### src/rtl/f2c_req_queue.sv
// F2C request queue: buffers rc requests, issues them one at a time to the
// DE10-Lite peripheral register block and returns responses in request order.

package f2c_req_queue_pkg;
    typedef enum logic [1:0] {
        RD     = 2'd0,
        WR     = 2'd1,
        RD_RSP = 2'd2,
        WR_RSP = 2'd3
    } t_opcode;
endpackage

module f2c_req_queue
    import f2c_req_queue_pkg::*;
#(
    parameter int DEPTH      = 4,
    parameter int RD_TIMEOUT = 255
) (
    input  logic                   QClk,
    input  logic                   RstQnnnH,
    input  logic                   F2C_ReqValidQ502H,
    input  t_opcode                F2C_ReqOpcodeQ502H,
    input  logic [31:0]            F2C_ReqAddressQ502H,
    input  logic [31:0]            F2C_ReqDataQ502H,
    output logic                   F2C_RspValidQ500H,
    output t_opcode                F2C_RspOpcodeQ500H,
    output logic [31:0]            F2C_RspAddressQ500H,
    output logic [31:0]            F2C_RspDataQ500H,
    output logic                   PrphReqValid,
    output logic                   PrphReqWr,
    output logic [31:0]            PrphReqAddress,
    output logic [31:0]            PrphReqData,
    input  logic                   PrphReqReady,
    input  logic                   PrphRdDataValid,
    input  logic [31:0]            PrphRdData,
    output logic [$clog2(DEPTH):0] QueueCount,
    output logic                   OverflowSticky,
    output logic                   TimeoutSticky
);

    localparam int               AW         = $clog2(DEPTH);
    localparam int               TW         = $clog2(RD_TIMEOUT + 1);
    localparam logic [AW:0]      FULL_COUNT = (AW + 1)'(DEPTH);
    localparam logic [TW-1:0]    TIMER_LAST = TW'(RD_TIMEOUT - 1);

    typedef struct packed {
        t_opcode     op;
        logic [31:0] addr;
        logic [31:0] data;
    } t_entry;

    typedef enum logic [1:0] {
        IDLE,
        ISSUE,
        WAIT_RD,
        RSP
    } t_state;

    t_entry        mem [DEPTH];
    logic [AW-1:0] wr_ptr;
    logic [AW-1:0] rd_ptr;
    t_state        state;
    logic [TW-1:0] timer;
    logic [31:0]   cur_addr;

    logic req_ok;
    logic full;
    logic pop;
    logic push;

    always_comb begin
        req_ok = F2C_ReqValidQ502H &&
                 (F2C_ReqOpcodeQ502H == RD || F2C_ReqOpcodeQ502H == WR);
        full   = (QueueCount == FULL_COUNT);
        pop    = (state == ISSUE) && PrphReqValid && PrphReqReady;
        // A full queue still takes a push when the head leaves in the same cycle.
        push   = req_ok && (!full || pop);
    end

    // NOTE: storage is not reset; pointers and count define which entries are live.
    always_ff @(posedge QClk) begin
        if (push) begin
            mem[wr_ptr] <= '{op: F2C_ReqOpcodeQ502H,
                             addr: F2C_ReqAddressQ502H,
                             data: F2C_ReqDataQ502H};
        end
    end

    // NOTE: all state uses non-blocking assignments so every register samples pre-edge values.
    always_ff @(posedge QClk) begin
        if (RstQnnnH) begin
            wr_ptr         <= '0;
            rd_ptr         <= '0;
            QueueCount     <= '0;
            OverflowSticky <= 1'b0;
        end else begin
            if (push) wr_ptr <= wr_ptr + AW'(1);
            if (pop)  rd_ptr <= rd_ptr + AW'(1);
            if (push && !pop) begin
                QueueCount <= QueueCount + (AW + 1)'(1);
            end else if (pop && !push) begin
                QueueCount <= QueueCount - (AW + 1)'(1);
            end
            if (req_ok && full && !pop) OverflowSticky <= 1'b1;
        end
    end

    always_ff @(posedge QClk) begin
        if (RstQnnnH) begin
            state               <= IDLE;
            timer               <= '0;
            cur_addr            <= '0;
            PrphReqValid        <= 1'b0;
            PrphReqWr           <= 1'b0;
            PrphReqAddress      <= '0;
            PrphReqData         <= '0;
            F2C_RspValidQ500H   <= 1'b0;
            F2C_RspOpcodeQ500H  <= RD;
            F2C_RspAddressQ500H <= '0;
            F2C_RspDataQ500H    <= '0;
            TimeoutSticky       <= 1'b0;
        end else begin
            case (state)
                IDLE: begin
                    if (QueueCount != '0) begin
                        state          <= ISSUE;
                        PrphReqValid   <= 1'b1;
                        PrphReqWr      <= (mem[rd_ptr].op == WR);
                        PrphReqAddress <= mem[rd_ptr].addr;
                        PrphReqData    <= mem[rd_ptr].data;
                    end
                end

                ISSUE: begin
                    if (PrphReqReady) begin
                        PrphReqValid   <= 1'b0;
                        PrphReqWr      <= 1'b0;
                        PrphReqAddress <= '0;
                        PrphReqData    <= '0;
                        cur_addr       <= PrphReqAddress;
                        timer          <= '0;
                        if (PrphReqWr) begin
                            state               <= RSP;
                            F2C_RspValidQ500H   <= 1'b1;
                            F2C_RspOpcodeQ500H  <= WR_RSP;
                            F2C_RspAddressQ500H <= PrphReqAddress;
                            F2C_RspDataQ500H    <= '0;
                        end else begin
                            state <= WAIT_RD;
                        end
                    end
                end

                WAIT_RD: begin
                    // A return arriving on the final allowed cycle still wins over the timeout.
                    if (PrphRdDataValid || timer == TIMER_LAST) begin
                        state               <= RSP;
                        F2C_RspValidQ500H   <= 1'b1;
                        F2C_RspOpcodeQ500H  <= RD_RSP;
                        F2C_RspAddressQ500H <= cur_addr;
                        F2C_RspDataQ500H    <= PrphRdDataValid ? PrphRdData : 32'hDEAD_BEEF;
                        if (!PrphRdDataValid) TimeoutSticky <= 1'b1;
                    end else begin
                        timer <= timer + TW'(1);
                    end
                end

                RSP: begin
                    state               <= IDLE;
                    F2C_RspValidQ500H   <= 1'b0;
                    F2C_RspOpcodeQ500H  <= RD;
                    F2C_RspAddressQ500H <= '0;
                    F2C_RspDataQ500H    <= '0;
                end

                default: state <= IDLE;
            endcase
        end
    end

    a_prph_stable: assert property (@(posedge QClk) disable iff (RstQnnnH)
        PrphReqValid && !PrphReqReady |=>
            PrphReqValid && $stable({PrphReqWr, PrphReqAddress, PrphReqData}));

    a_count_bound: assert property (@(posedge QClk) disable iff (RstQnnnH)
        QueueCount <= FULL_COUNT);

endmodule

### config.mk
export PLATFORM = asap7
export DESIGN_NAME = f2c_req_queue
export DESIGN_NICKNAME = d
export VERILOG_FILES = /design/src/rtl/f2c_req_queue.sv
export SDC_FILE = /design/constraint.sdc
export NUM_CORES = 1
export LEC_CHECK = 0
export CELL_PAD_IN_SITES_DETAIL_PLACEMENT = 1
export CELL_PAD_IN_SITES_GLOBAL_PLACEMENT = 2
export CORE_MARGIN = 1.2
export CORE_UTILIZATION = 30
export CORNER = TC
export CTS_CLUSTER_DIAMETER = 40
export DETAILED_ROUTE_END_ITERATION = 10
export DONT_BUFFER_PORTS = 1
export MAX_ROUTING_LAYER = M5
export PLACE_DENSITY = 0.73
export RECOVER_POWER = 100
export SYNTH_ARGS = -nofsm -noshare
export SYNTH_HDL_FRONTEND = slang
export SYNTH_SLANG_ARGS = --single-unit
### constraint.sdc
# times in ps, capacitances in fF
create_clock -name QClk -period 524 [get_ports QClk]
set_input_delay 104.8 -clock QClk [delete_from_list [all_inputs] [get_ports QClk]]
set_output_delay 104.8 -clock QClk [all_outputs]
set_load 10 [all_outputs]
Yosys cells after proc, flatten, opt, wreduce, memory -nomap -nowiden
Memory sizes are Yosys's and may differ from the RTL's. A register that Yosys moved wholly into a read port is not among the register bits.
Cells that the tools add are included.
{"block": "totals", "reg_bits": 184, "ram_bits": 264, "in_bits": 103, "wordCells": 103, "memories": 1}
{"name": "mem", "depth": 4, "word_bits": 66, "rd": 1, "rd_ports_with_merged_regs": 1, "wr": 1, "line": "59", "rtl": "t_entry mem [DEPTH];"}
{"block": "classes", "add_sub_neg": 5, "n_eq_ne": 12, "n_mux": 41, "bitwise": 1, "reduce_logical": 27}
{"op": "two-way mux 32 bit", "count": 10}
{"op": "one-hot mux 32 bit (3 select lines)", "count": 2}
{"op": "one-hot mux 32 bit (2 select lines)", "count": 2}
{"op": "two-way mux 2 bit", "count": 8}
{"op": "two-way mux 8 bit", "count": 2}
{"op": "one-hot mux 8 bit (2 select lines)", "count": 1}
{"op": "AND reduction 3 bit", "count": 4}
{"op": "inequality test 2 bit, second input constant", "count": 5}
{"op": "two-way mux 1 bit", "count": 9}
{"op": "adder 8 x 1 -> 8 bit, second input constant", "count": 1}
{"op": "equality test 8 bit, second input constant", "count": 1}
{"op": "logical AND 1 bit", "count": 8}
{"op": "one-hot mux 2 bit (4 select lines)", "count": 1}
{"op": "equality test 2 x 1 -> 1 bit, second input constant", "count": 3}
{"op": "two-way mux 3 bit", "count": 2}
{"op": "one-hot mux 2 bit (3 select lines)", "count": 1}
{"op": "nonzero test 2 bit", "count": 3}
{"op": "nonzero test 3 bit", "count": 2}
{"op": "adder 2 x 1 -> 2 bit, second input constant", "count": 2}
{"op": "equality test 2 bit, second input constant", "count": 2}
{"op": "logical NOT 2 bit", "count": 2}
{"op": "one-hot mux 1 bit (2 select lines)", "count": 2}
{"op": "AND reduction 4 bit", "count": 1}
{"op": "adder 3 x 1 -> 3 bit, second input constant", "count": 1}
{"op": "7 further kinds", "count": 11}

Longest topological paths before layout
Gate-level depths: netlist of the first run.
{"block": "depth", "word_depth": 9, "mapped_depth": 9}

Worst setup path after synthesis of the first run
No wires, ideal clock.
{"block": "synth_path", "kind": "input port to flip-flop", "start": "input port PrphReqReady", "end": "memory mem[0][32] (netlist name)", "setup_time_ps": 18.0, "arrival_time_ps": 309.0, "required_time_ps": 506.0, "path_slack_ps": 197.0, "cell_stages": 8, "path_cell_list": "INVx1 > OR4x1 > BUFx3 > AO211x2 > BUFx2 > BUFx3 > NAND2x1 > OA21x2"}
{"block": "synth_between", "elab_chain_len": 5}
{"item": "start, declared", "line": "33", "rtl": "input logic PrphReqReady,"}
{"item": "logical AND 1 bit", "line": "75", "rtl": "pop = (state == ISSUE) && PrphReqValid && PrphReqReady;"}
{"item": "logical OR 1 bit", "line": "77", "rtl": "push = req_ok && (!full || pop);"}
{"item": "logical AND 1 bit", "line": "77"}
{"item": "two-way mux 1 bit", "line": "82", "rtl": "if (push) begin"}
{"item": "two-way mux 1 bit (not written as such)", "line": "83", "rtl": "mem[wr_ptr] <= '{op: F2C_ReqOpcodeQ502H,"}
{"item": "end, declared", "line": "59"}
Every way passes these cells.

Final worst setup path of the first run
{"block": "layout_path", "start": "register state[0]", "end": "register PrphReqAddress[6]"}
{"block": "layout_between", "elab_chain_len": 3, "word_cells_on_any_way": 7}
{"item": "start, declared", "line": "62", "rtl": "t_state state;"}
{"item": "start signal, assigned", "line": "110", "rtl": "state <= IDLE;"}
{"item": "start signal, assigned", "line": "126", "rtl": "state <= ISSUE;"}
{"item": "start signal, assigned", "line": "143", "rtl": "state <= RSP;"}
{"item": "equality test 2 x 1 -> 1 bit / logical NOT 2 bit (equally long branches)", "line": "123", "rtl": "case (state)"}
{"item": "inequality test 2 bit (no line) / nonzero test 2 bit (equally long branches)"}
{"item": "AND reduction 3 bit (no line)"}
{"item": "end signal, assigned", "line": "129", "rtl": "PrphReqAddress <= mem[rd_ptr].addr;"}
{"item": "end, declared", "line": "31", "rtl": "output logic [31:0] PrphReqAddress,"}
Parallel ways exist; a longest one is shown, timed or not.
A chain may end at the register's enable or synchronous reset.

==> out/metrics.csv, run 1 <==
stage;metric;value;unit
finish;nets;2172;
pwr;Sw Ratio;28.2;%
timing;Slew @ Worst Pin;317;ps
logic_synthesis;Yosys reg bits;449;
global_routing;vias in the first global route;16800;
drt;DR DRC count;0;
logic_synthesis;Compound-Gate Fraction of Synth Area;26.7;%
setup_path;r2r startpoint;state[0];
place;PortBufs;0;
clocking;H-Tree Depth;1;
floorplan;Die Span X;33.4;um
drt;Avg WL per Cell;2.77;um
finish;# diodes;0;
floorplan;die area;1110;sq um
place;Placer Congestion;0.598;
logic_synthesis;XOR/XNOR share of the synthesized area;0.223;%
pwr;P_int;2.09;mW
clocking;later-pin clock latency in the skew report;101;ps
global_routing;grt ovf;0;
timing;RSZ-0062 raised after global routing;false;
timing;Tcrit/Tclk final;86.0;%
logic_synthesis;Simple-Gate Fraction of Synth Area;19.1;%
timing;final setup TNS;0;ps
logic_synthesis;Seq/Total Area, Yosys;45.5;%
run_status;status;completed;
global_routing;largest net degree at the start of global routing;149;
setup_path;CP arrival;538;ps
pwr;pwr dens;9750;nW/um^2
drt;detailed-router iteration count before antenna repair;4;
logic_synthesis;Mapped Cells;2174;
floorplan;initial core utilization;30.2;%
clocking;total clock buffers created by CTS;27;
timing;clk_skew;11.1;ps
logic_synthesis;Synth Net Count;2277;
finish;final core utilization;31.5;%
floorplan;Core Rows;114;
logic_synthesis;Post-synth ARST share;0;%
timing;Hold Vio Cnt, Final;0;
setup_path;critical path class;reg -> reg;
floorplan;Die H;33.4;um
min_path;min-delay worst type;in -> reg;
timing;fmax;2220;MHz
pwr;switching pwr;0.821;mW
global_routing;first-pass GRT wire length;9.87;mm
clocking;post-CTS sizing;0;
timing;Slew HR;0.859;%
timing;Pins Over Slew Limit;0;
logic_synthesis;Synth Flop Type;DFFHQNx1;
place;Place WS;130;ps
drt;routed wl M4;578;um
clocking;clock tree root buffer cell;BUFx8;
global_routing;GRT Total Usage;8.98;%
setup_path;Critical Path Source Type;flip-flop;
clocking;Clock Sinks;449;
finish;Area growth, synth to finish;4.03;%
drt;antenna-violating nets left;0;
logic_synthesis;largest family of logic cells by synthesized area;compound AO/OA/AOI/OAI gates;
run;MaxCap Viol Count;0;
clocking;clk buf depth;3;
floorplan;IO Count;241;
drt;drt total wl;6.59;mm
finish;share of cells above drive strength 1;33.2;%
drt;routed length on M2;2.84;mm
setup_path;CP Max Fanout;57;
finish;FILL cells;4897;
clocking;CTS tree;built;
drt;via count;17600;
pwr;combinational share of power;22.1;%
logic_synthesis;syn avg cell area;0.132;sq um
pwr;P_leak;266;nW
setup_path;CP startpoint;state[0];
finish;most frequent cells in the layout;DFFHQNx1 (447), NAND2x1 (407), OA21x2 (305);
timing;final setup violation count;0;
logic_synthesis;Netlist cell types;34;
timing;worst setup slack after layout;73.5;ps
pwr;Seq pwr share;49.5;%
place;Final HPWL DP;4.24;mm
clocking;Worst-path clk slew;17;ps
logic_synthesis;Yosys warning total;1;
min_path;worst hold start;F2C_ReqAddressQ502H[8];
logic_synthesis;Mapped Area;287;sq um
drt;initial drt markers;294;
setup_path;WP data required;612;ps
logic_synthesis;area share of fa/ha/maj cells after synthesis;0;%
timing;hold_ws;9.79;ps
drt;M3 WL;2.88;mm
drt;Avg Vias per Cell;7.42;
floorplan;CORE AREA;951;sq um
timing;Final Critical Period;450;ps
place;dpl cells;2318;
setup_path;r2r setup slk;74;ps
finish;leading cell type in the layout, fill and taps excluded;DFFHQNx1;
pwr;clock network power share;28.4;%
setup_path;CP Capture Type;flip-flop;
pwr;Worst VDD drop;2.36;mV
finish;final std cells w/o fill;2376;
-- sequential cells by signal, summed over array words and instances, names as in the netlist, named ones only --
signal and count:
mem 264, F2C_RspAddressQ500H 32, F2C_RspDataQ500H 32, PrphReqAddress 32
PrphReqData 32, cur_addr 32, timer 8, QueueCount 3
rd_ptr 2, state 2, wr_ptr 2, F2C_RspOpcodeQ500H 1
F2C_RspValidQ500H 1, OverflowSticky 1, PrphReqValid 1, PrphReqWr 1
TimeoutSticky 1
-- critical path, stage by stage (launching register included) --
cell and delay, ps:
DFFHQNx1 97, INVx1 42, AND3x1 37, BUFx2 113, OR3x1 102, OAI22x1 27
-- cell type report --
type / instances / area (sq um) / area share [%]
clock buffers: 41 / 11.0 / 3.69
clock inverters: 9 / 0.875 / 0.293
inverters: 260 / 11.4 / 3.81
multi-input cells: 1297 / 132 / 44.2
flip-flops and latches: 449 / 131 / 43.8
well taps: 286 / 8.34 / 2.79
repair buffers: 34 / 4.26 / 1.42
-- timing repair --
action,CTS,global route
hold buffers,4,2
setup buffers,0,0
endpoints found under the hold margin,4,4
-- synthesized netlist by cell type, drive strengths merged, types with 27 or more instances --
cell type / count / area share (%)
NAND2: 407 / 12
INV: 260 / 4.0
OAI21: 60 / 2.4
OA211: 169 / 6.9
OA222: 27 / 1.6
AO21: 28 / 0.85
DFFHQN: 449 / 46
NOR2: 33 / 1.3
OR3: 67 / 2.0
AND2: 69 / 2.1
OA21: 305 / 11
AOI21: 58 / 2.4
BUF: 168 / 4.5
-- path summary, 6_finish.rpt --
path,end,cells past startpoint
worst max-delay path,PrphReqAddress[6],5
worst min register to register,PrphReqData[31],1
worst max register to register,PrphReqAddress[6],5
worst min-delay path,mem[0][40],1
-- kinds of logic (layout without fill, tap and decap cells) --
family | count (synthesis) | in the layout
compound gates | 680 | 680
xor+xnor | 4 | 4
buf+inv | 428 | 344
flops | 449 | 449
simple gates | 613 | 613
-- power by group through the flow --
stage / clock (mW) / sequential [mW] / combinational (mW)
5_1_grt: 0.872 / 1.45 / 0.680
6_report: 0.828 / 1.44 / 0.645
3_5_place_dp: 0 / 1.48 / 0.646
2_1_floorplan: 0 / 1.46 / 0.610
4_1_cts: 0.844 / 1.44 / 0.650
3_3_place_gp: 0 / 1.48 / 0.637
-- metrics by stage --
step                      total power, mW  cell area, sq um
after floorplan                      2.07               287
after global placement               2.11               286
after detailed placement             2.12               286
after CTS                            2.94               298
after global routing                 3.00               299
final                                2.92               299
-- routing by layer --
layer | vias to the layer above | global-route usage (%) | share of wire [%]
M5 | 0 | 1.90 | 4.4
M3 | 617 | 12.8 | 44
M4 | 167 | 2.64 | 8.8
M2 | 9858 | 16.6 | 43
M1 | 6980 | - | -
M6 | 0 | - | 0
M7 | - | - | 0
Note: power is estimated with default switching activity, not from simulation.
==> run 2, diff against run 1 <==
--- a/config.mk
+++ b/config.mk
@@ -6,7 +6,7 @@
 export NUM_CORES = 1
 export LEC_CHECK = 0
 export CELL_PAD_IN_SITES_DETAIL_PLACEMENT = 1
-export CELL_PAD_IN_SITES_GLOBAL_PLACEMENT = 2
+export CELL_PAD_IN_SITES_GLOBAL_PLACEMENT = 1
 export CORE_MARGIN = 1.2
 export CORE_UTILIZATION = 30
 export CORNER = TC
@@ -14,7 +14,7 @@
 export DETAILED_ROUTE_END_ITERATION = 10
 export DONT_BUFFER_PORTS = 1
 export MAX_ROUTING_LAYER = M5
-export PLACE_DENSITY = 0.73
+export PLACE_DENSITY = 0.65
 export RECOVER_POWER = 100
 export SYNTH_ARGS = -nofsm -noshare
 export SYNTH_HDL_FRONTEND = slang
==> run 2 against run 1 <==
Effect of this change:
- core utilization about the same
- sequential share of layout area barely moved
- largest power group unchanged
- die area unchanged
==> out/metrics.csv, run 2 (same netlist as run 1, synthesis figures left out) <==
stage;metric;value;unit;change
run_status;status;completed;;
clocking;# hold bufs at CTS;13;;+9
finish;Biggest register;mem;;
floorplan;Die H;33.4;um;unchanged
global_routing;largest net degree at the start of global routing;142;;-4.7%
drt;Avg WL per Cell;2.78;um;+0.35%
floorplan;die area;1110;sq um;unchanged
finish;nets;2170;;-0.092%
drt;antenna-violating nets left;0;;unchanged
setup_path;kind of cell adding the most delay to the critical path;buffers and inverters;;
drt;via count;17600;;-0.17%
clocking;post-CTS sizing;0;;unchanged
pwr;switching pwr;0.823;mW;+0.21%
timing;Tcrit/Tclk final;88.4;%;+2.5 points
finish;Area growth, synth to finish;4.14;%;
pwr;Sw Ratio;27.9;%;-0.21 points
timing;Slew HR;3.68;%;+2.8 points
timing;Final Critical Period;463;ps;+12.9 ps
global_routing;vias in the first global route;16600;;-0.82%
clocking;total clock buffers created by CTS;27;;unchanged
setup_path;RR Endpoint;mem[3][41];;
run;MaxCap Viol Count;0;;unchanged
floorplan;IO Count;241;;unchanged
place;dpl cells;2311;;-0.30%
clocking;Post-CTS Setup Bufs;0;;unchanged
setup_path;r2r setup slk;61;ps;-13 ps
min_path;Min-Delay Path Depth;1;;unchanged
clocking;Clock Sinks;449;;unchanged
setup_path;CP Max Fanout;78;;+37%
timing;hold_ws;9.39;ps;-0.403 ps
drt;drt total wl;6.60;mm;+0.18%
timing;clk_skew;12.4;ps;+1.35 ps
place;Final HPWL DP;4.17;mm;-1.7%
global_routing;GRT Total Usage;8.99;%;about the same
timing;RSZ-0062 raised after global routing;false;;
timing;final setup TNS;0;ps;unchanged
pwr;clock network power share;29.0;%;+0.6 points
floorplan;CORE AREA;951;sq um;unchanged
floorplan;Die Span X;33.4;um;unchanged
setup_path;Critical Path Slowest Stage Cell;OR4x1;;
min_path;worst hold start;F2C_ReqDataQ502H[27];;
setup_path;critical path class;reg -> reg;;
place;Placed Area;286;sq um;-0.13%
finish;# diodes;0;;unchanged
setup_path;CP Cell Sequence;BUFx2 > INVx1 > OR4x1 > AO211x2 > BUFx24 > NAND2x1 > OA21x2;;
drt;routed wl M4;611;um;+5.7%
drt;M3 WL;2.92;mm;+1.4%
drt;initial drt markers;389;;+32%
setup_path;WP data required;605;ps;-7 ps
drt;Avg Vias per Cell;7.42;;about the same
drt;routed length on M2;2.83;mm;-0.46%
min_path;min-delay worst type;in -> reg;;
floorplan;Core Rows;114;;unchanged
timing;Slew @ Worst Pin;308;ps;-9.02 ps
timing;final setup violation count;0;;unchanged
setup_path;Buf/Inv on CP;3;;+1
pwr;pwr dens;9830;nW/um^2;+0.85%
floorplan;initial core utilization;30.2;%;unchanged
pwr;Seq pwr share;49.0;%;-0.5 points
pwr;P_leak;265;nW;-0.39%
finish;most frequent cells in the layout;DFFHQNx1 (447), NAND2x1 (407), OA21x2 (305);;
finish;finished layout cell area;299;sq um;+0.11%
clocking;clock tree root buffer cell;BUFx8;;
pwr;Worst VDD drop;2.53;mV;+7.2%
finish;share of cells above drive strength 1;33.0;%;-0.13 points
global_routing;grt ovf;0;;unchanged
place;PortBufs;0;;unchanged
timing;Hold Vio Cnt, Final;0;;unchanged
clocking;Worst-path clk slew;19;ps;about the same
place;Placer Congestion;0.585;;-2.2%
timing;Pins Over Slew Limit;0;;unchanged
drt;detailed-router iteration count before antenna repair;4;;unchanged
clocking;CTS tree;built;;
setup_path;R2R depth;7;;+2
setup_path;Critical Path Source Type;flip-flop;;
setup_path;Stages on worst setup path;7;;+2
clocking;H-Tree Depth;1;;unchanged
min_path;WHS Endpoint;mem[3][27];;
setup_path;CP Capture Type;flip-flop;;
setup_path;r2r startpoint;state[1];;
timing;fmax;2160;MHz;-2.8%
global_routing;first-pass GRT wire length;9.86;mm;about the same
finish;leading cell type in the layout, fill and taps excluded;DFFHQNx1;;
finish;number of flip-flops in the largest register;264;;unchanged
pwr;Total Power;2.94;mW;+0.96%
setup_path;worst stage delay on the critical path;77;ps;-36 ps
clocking;clk buf depth;3;;unchanged
pwr;P_int;2.12;mW;+1.3%
pwr;combinational share of power;22.0;%;about the same
setup_path;CP arrival;544;ps;+6 ps
finish;final std cells w/o fill;2372;;-0.17%
drt;DR DRC count;0;;unchanged
clocking;later-pin clock latency in the skew report;101;ps;about the same
==> run 2: worst register-to-register path, stage delays in order (launching register included) <==
cell	delay, ps
DFFHQNx1	50
BUFx2	46
INVx1	47
OR4x1	78
AO211x2	59
BUFx24	45
NAND2x1	96
OA21x2	27
==> run 2: power by group through the flow <==
stage / sequential, mW / combinational [mW] / clock, mW
after global placement: 1.48 / 0.636 / 0
after detailed placement: 1.48 / 0.644 / 0
after CTS: 1.44 / 0.649 / 0.869
final: 1.44 / 0.646 / 0.855
after global routing: 1.45 / 0.680 / 0.899
after floorplan: 1.46 / 0.610 / 0
==> run 2: per-layer routing <==
metal,global-route usage [%],share of wire [%]
M6,-,0
M3,13.1,44
M5,1.63,3.6
M2,16.3,43
M4,2.76,9.3
M7,-,0
==> run 2: worst max-delay path by stage <==
| stage | start | end | slack (ps) |
|---|---|---|---|
| global route | state[1] | mem[3][38] | 60 |
| floorplan | PrphReqReady | mem[0][32] | 197 |
| finish | state[1] | mem[3][41] | 61 |
| global placement | PrphRdDataValid | F2C_RspDataQ500H[29] | 97 |
| detailed placement | PrphRdDataValid | F2C_RspDataQ500H[29] | 92 |
| CTS | timer[3] | F2C_RspDataQ500H[29] | 109 |
==> run 2: area by class of cell <==
| type | count | area [sq um] |
|---|---|---|
| multi-input cells | 1297 | 132 |
| repair buffers | 32 | 3.75 |
| clock buffers | 42 | 11.6 |
| well taps | 286 | 8.34 |
| clock inverters | 6 | 1.14 |
| inverters | 260 | 11.4 |
| flip-flops and latches | 449 | 131 |
| fillers | 4867 | 651 |
==> run 2: per-stage QoR <==
stage / setup slack [ps] / utilization, %
after floorplan: 197 / -
after detailed placement: 92.2 / 30.1
after global routing: 60.0 / 31.5
final: 60.7 / 31.5
after CTS: 109 / 31.5
after global placement: 97.0 / 30.1
==> run 3, diff against run 2 <==
--- a/config.mk
+++ b/config.mk
@@ -5,6 +5,7 @@
 export SDC_FILE = /design/constraint.sdc
 export NUM_CORES = 1
 export LEC_CHECK = 0
+export BUFFER_PORTS_ARGS = -buffer_cell BUFx2_ASAP7_75t_R
 export CELL_PAD_IN_SITES_DETAIL_PLACEMENT = 1
 export CELL_PAD_IN_SITES_GLOBAL_PLACEMENT = 1
 export CORE_MARGIN = 1.2
@@ -12,10 +13,8 @@
 export CORNER = TC
 export CTS_CLUSTER_DIAMETER = 40
 export DETAILED_ROUTE_END_ITERATION = 10
-export DONT_BUFFER_PORTS = 1
 export MAX_ROUTING_LAYER = M5
-export PLACE_DENSITY = 0.65
-export RECOVER_POWER = 100
+export PLACE_DENSITY = 0.68
 export SYNTH_ARGS = -nofsm -noshare
 export SYNTH_HDL_FRONTEND = slang
 export SYNTH_SLANG_ARGS = --single-unit
==> run 3 against run 2 <==
Effect of this change:
- worst setup slack gained 61 ps
- first-iteration DRC count shrank 9.5%
- cell count increased by 10%
- clock power decreased by 0.8%
- count of clock-buffer cells in the layout decreased by 3
- register-to-register slack gained 61 ps
- critical path depth down 2
- critical path type unchanged
- highest routed layer unchanged
==> out/metrics.csv, run 3 (same netlist as run 1, synthesis figures left out) <==
stage;metric;value;unit;change
drt;Avg Vias per Cell;7.21;;-2.8%
place;PortBufs;240;;+240
finish;# diodes;0;;unchanged
clocking;total clock buffers created by CTS;27;;unchanged
floorplan;Die Span X;33.4;um;unchanged
timing;Final Critical Period;402;ps;-61.1 ps
setup_path;Buf/Inv on CP;2;;-1
clocking;clock tree root buffer cell;BUFx8;;
timing;Slew @ Worst Pin;293;ps;-14.8 ps
finish;most frequent cells in the layout;DFFHQNx1 (447), NAND2x1 (407), OA21x2 (305);;
pwr;switching pwr;0.851;mW;+3.5%
setup_path;worst stage delay on the critical path;96;ps;+19 ps
drt;DR DRC count;0;;unchanged
timing;final setup TNS;0;ps;unchanged
clocking;Worst-path clk slew;22;ps;+3 ps
setup_path;WP data required;599;ps;-6 ps
timing;Tcrit/Tclk final;76.8;%;-12 points
pwr;Worst VDD drop;2.60;mV;+2.7%
finish;share of cells above drive strength 1;40.1;%;+7.1 points
setup_path;CP arrival;478;ps;-67 ps
drt;initial drt markers;352;;-9.5%
run;MaxCap Viol Count;0;;unchanged
pwr;combinational share of power;23.4;%;+1.4 points
clocking;Post-CTS Setup Bufs;0;;unchanged
run_status;status;completed;;
clocking;# hold bufs at CTS;0;;-13
setup_path;kind of cell adding the most delay to the critical path;flip-flops;;
pwr;clock network power share;28.4;%;-0.6 points
finish;Area growth, synth to finish;10.5;%;
setup_path;Critical Path Source Type;flip-flop;;
pwr;pwr dens;9410;nW/um^2;-4.3%
floorplan;CORE AREA;951;sq um;unchanged
drt;via count;18900;;+7.2%
finish;finished layout cell area;318;sq um;+6.1%
place;Placer Congestion;0.609;;+4.2%
global_routing;first-pass GRT wire length;10.3;mm;+4.1%
pwr;Total Power;2.99;mW;+1.5%
global_routing;grt ovf;0;;unchanged
pwr;P_int;2.14;mW;+0.74%
global_routing;largest net degree at the start of global routing;121;;-15%
finish;nets;2414;;+11%
clocking;CTS tree;built;;
finish;Biggest register;mem;;
drt;drt total wl;6.75;mm;+2.3%
timing;hold_ws;29.7;ps;+20.3 ps
drt;Avg WL per Cell;2.58;um;-7.2%
setup_path;CP Capture Type;flip-flop;;
drt;antenna-violating nets left;0;;unchanged
timing;clk_skew;10.3;ps;-2.10 ps
pwr;P_leak;292;nW;+10%
clocking;later-pin clock latency in the skew report;100;ps;-2 ps
finish;leading cell type in the layout, fill and taps excluded;DFFHQNx1;;
clocking;H-Tree Depth;1;;unchanged
timing;RSZ-0062 raised after global routing;false;;
setup_path;CP Cell Sequence;INVx1 > AOI211x1 > BUFx6f > OR3x1 > AOI21x1;;
finish;number of flip-flops in the largest register;264;;unchanged
timing;Pins Over Slew Limit;0;;unchanged
place;Placed Area;305;sq um;+6.6%
setup_path;critical path class;reg -> reg;;
floorplan;Die H;33.4;um;unchanged
finish;FILL cells;5131;;+5.4%
drt;detailed-router iteration count before antenna repair;4;;unchanged
setup_path;Critical Path Slowest Stage Cell;DFFHQNx1;;
place;Place WS;121;ps;+28.4 ps
finish;final std cells w/o fill;2616;;+10%
clocking;post-CTS sizing;0;;unchanged
timing;final setup violation count;0;;unchanged
floorplan;IO Count;241;;unchanged
place;Final HPWL DP;4.47;mm;+7.3%
floorplan;die area;1110;sq um;unchanged
place;dpl cells;2567;;+11%
setup_path;CP Max Fanout;64;;-18%
global_routing;vias in the first global route;18100;;+8.6%
min_path;min-delay worst type;in -> reg;;
finish;final core utilization;33.4;%;+1.9 points
global_routing;GRT Total Usage;9.24;%;+0.25 points
clocking;Clock Sinks;449;;unchanged
pwr;Seq pwr share;48.3;%;-0.7 points
timing;fmax;2490;MHz;+15%
timing;Hold Vio Cnt, Final;0;;unchanged
clocking;clk buf depth;3;;unchanged
timing;Slew HR;8.29;%;+4.6 points
pwr;Sw Ratio;28.5;%;+0.54 points
timing;worst setup slack after layout;122;ps;+61.1 ps
floorplan;Core Rows;114;;unchanged
floorplan;initial core utilization;30.2;%;unchanged
## run 3: changes by cell type in the layout (fill, tap and decap cells not counted), sizes merged
cell	change
INV	+3
BUF	+241
## run 3: path summary, 6_finish.rpt
kind,slack [ps],startpoint,endpoint,cells past startpoint
max,122,state[0],PrphReqData[29],5
min,30,F2C_ReqDataQ502H[1],mem[0][1],2
max reg2reg,122,state[0],PrphReqData[29],5
min reg2reg,53,PrphReqAddress[28],PrphReqAddress[28],1
## run 3: worst register-to-register path, stage by stage, from the launching register on
cell	delay, ps
DFFHQNx1	96
INVx1	42
AOI211x1	30
BUFx6f	41
OR3x1	155
AOI21x1	14
## run 3: layer usage
| metal | track usage, % | routed length (um) | part of all wire, % |
|---|---|---|---|
| M5 | 1.84 | 266 | 3.9 |
| M4 | 2.04 | 495 | 7.3 |
| M7 | - | 0 | 0 |
| M2 | 16.8 | 2890 | 43 |
| M3 | 14.0 | 3100 | 46 |
| M6 | - | 0 | 0 |
## run 3: power groups by stage
stage | logic [mW] | registers (mW) | clock network, mW
2_1_floorplan | 0.610 | 1.46 | 0
3_5_place_dp | 0.697 | 1.48 | 0
6_report | 0.698 | 1.44 | 0.848
5_1_grt | 0.733 | 1.45 | 0.891
4_1_cts | 0.701 | 1.44 | 0.861
3_3_place_gp | 0.687 | 1.47 | 0
## run 3: area by class of cell
cell class              count  area, sq um  area share [%]
clock buffers              39         11.2            3.52
clock inverters             9         1.36           0.427
multi-input cells        1297          132            41.6
repair buffers            276         22.1            6.97
flip-flops and latches    449          131            41.2
well taps                 286         8.34            2.63
inverters                 260         11.4            3.60
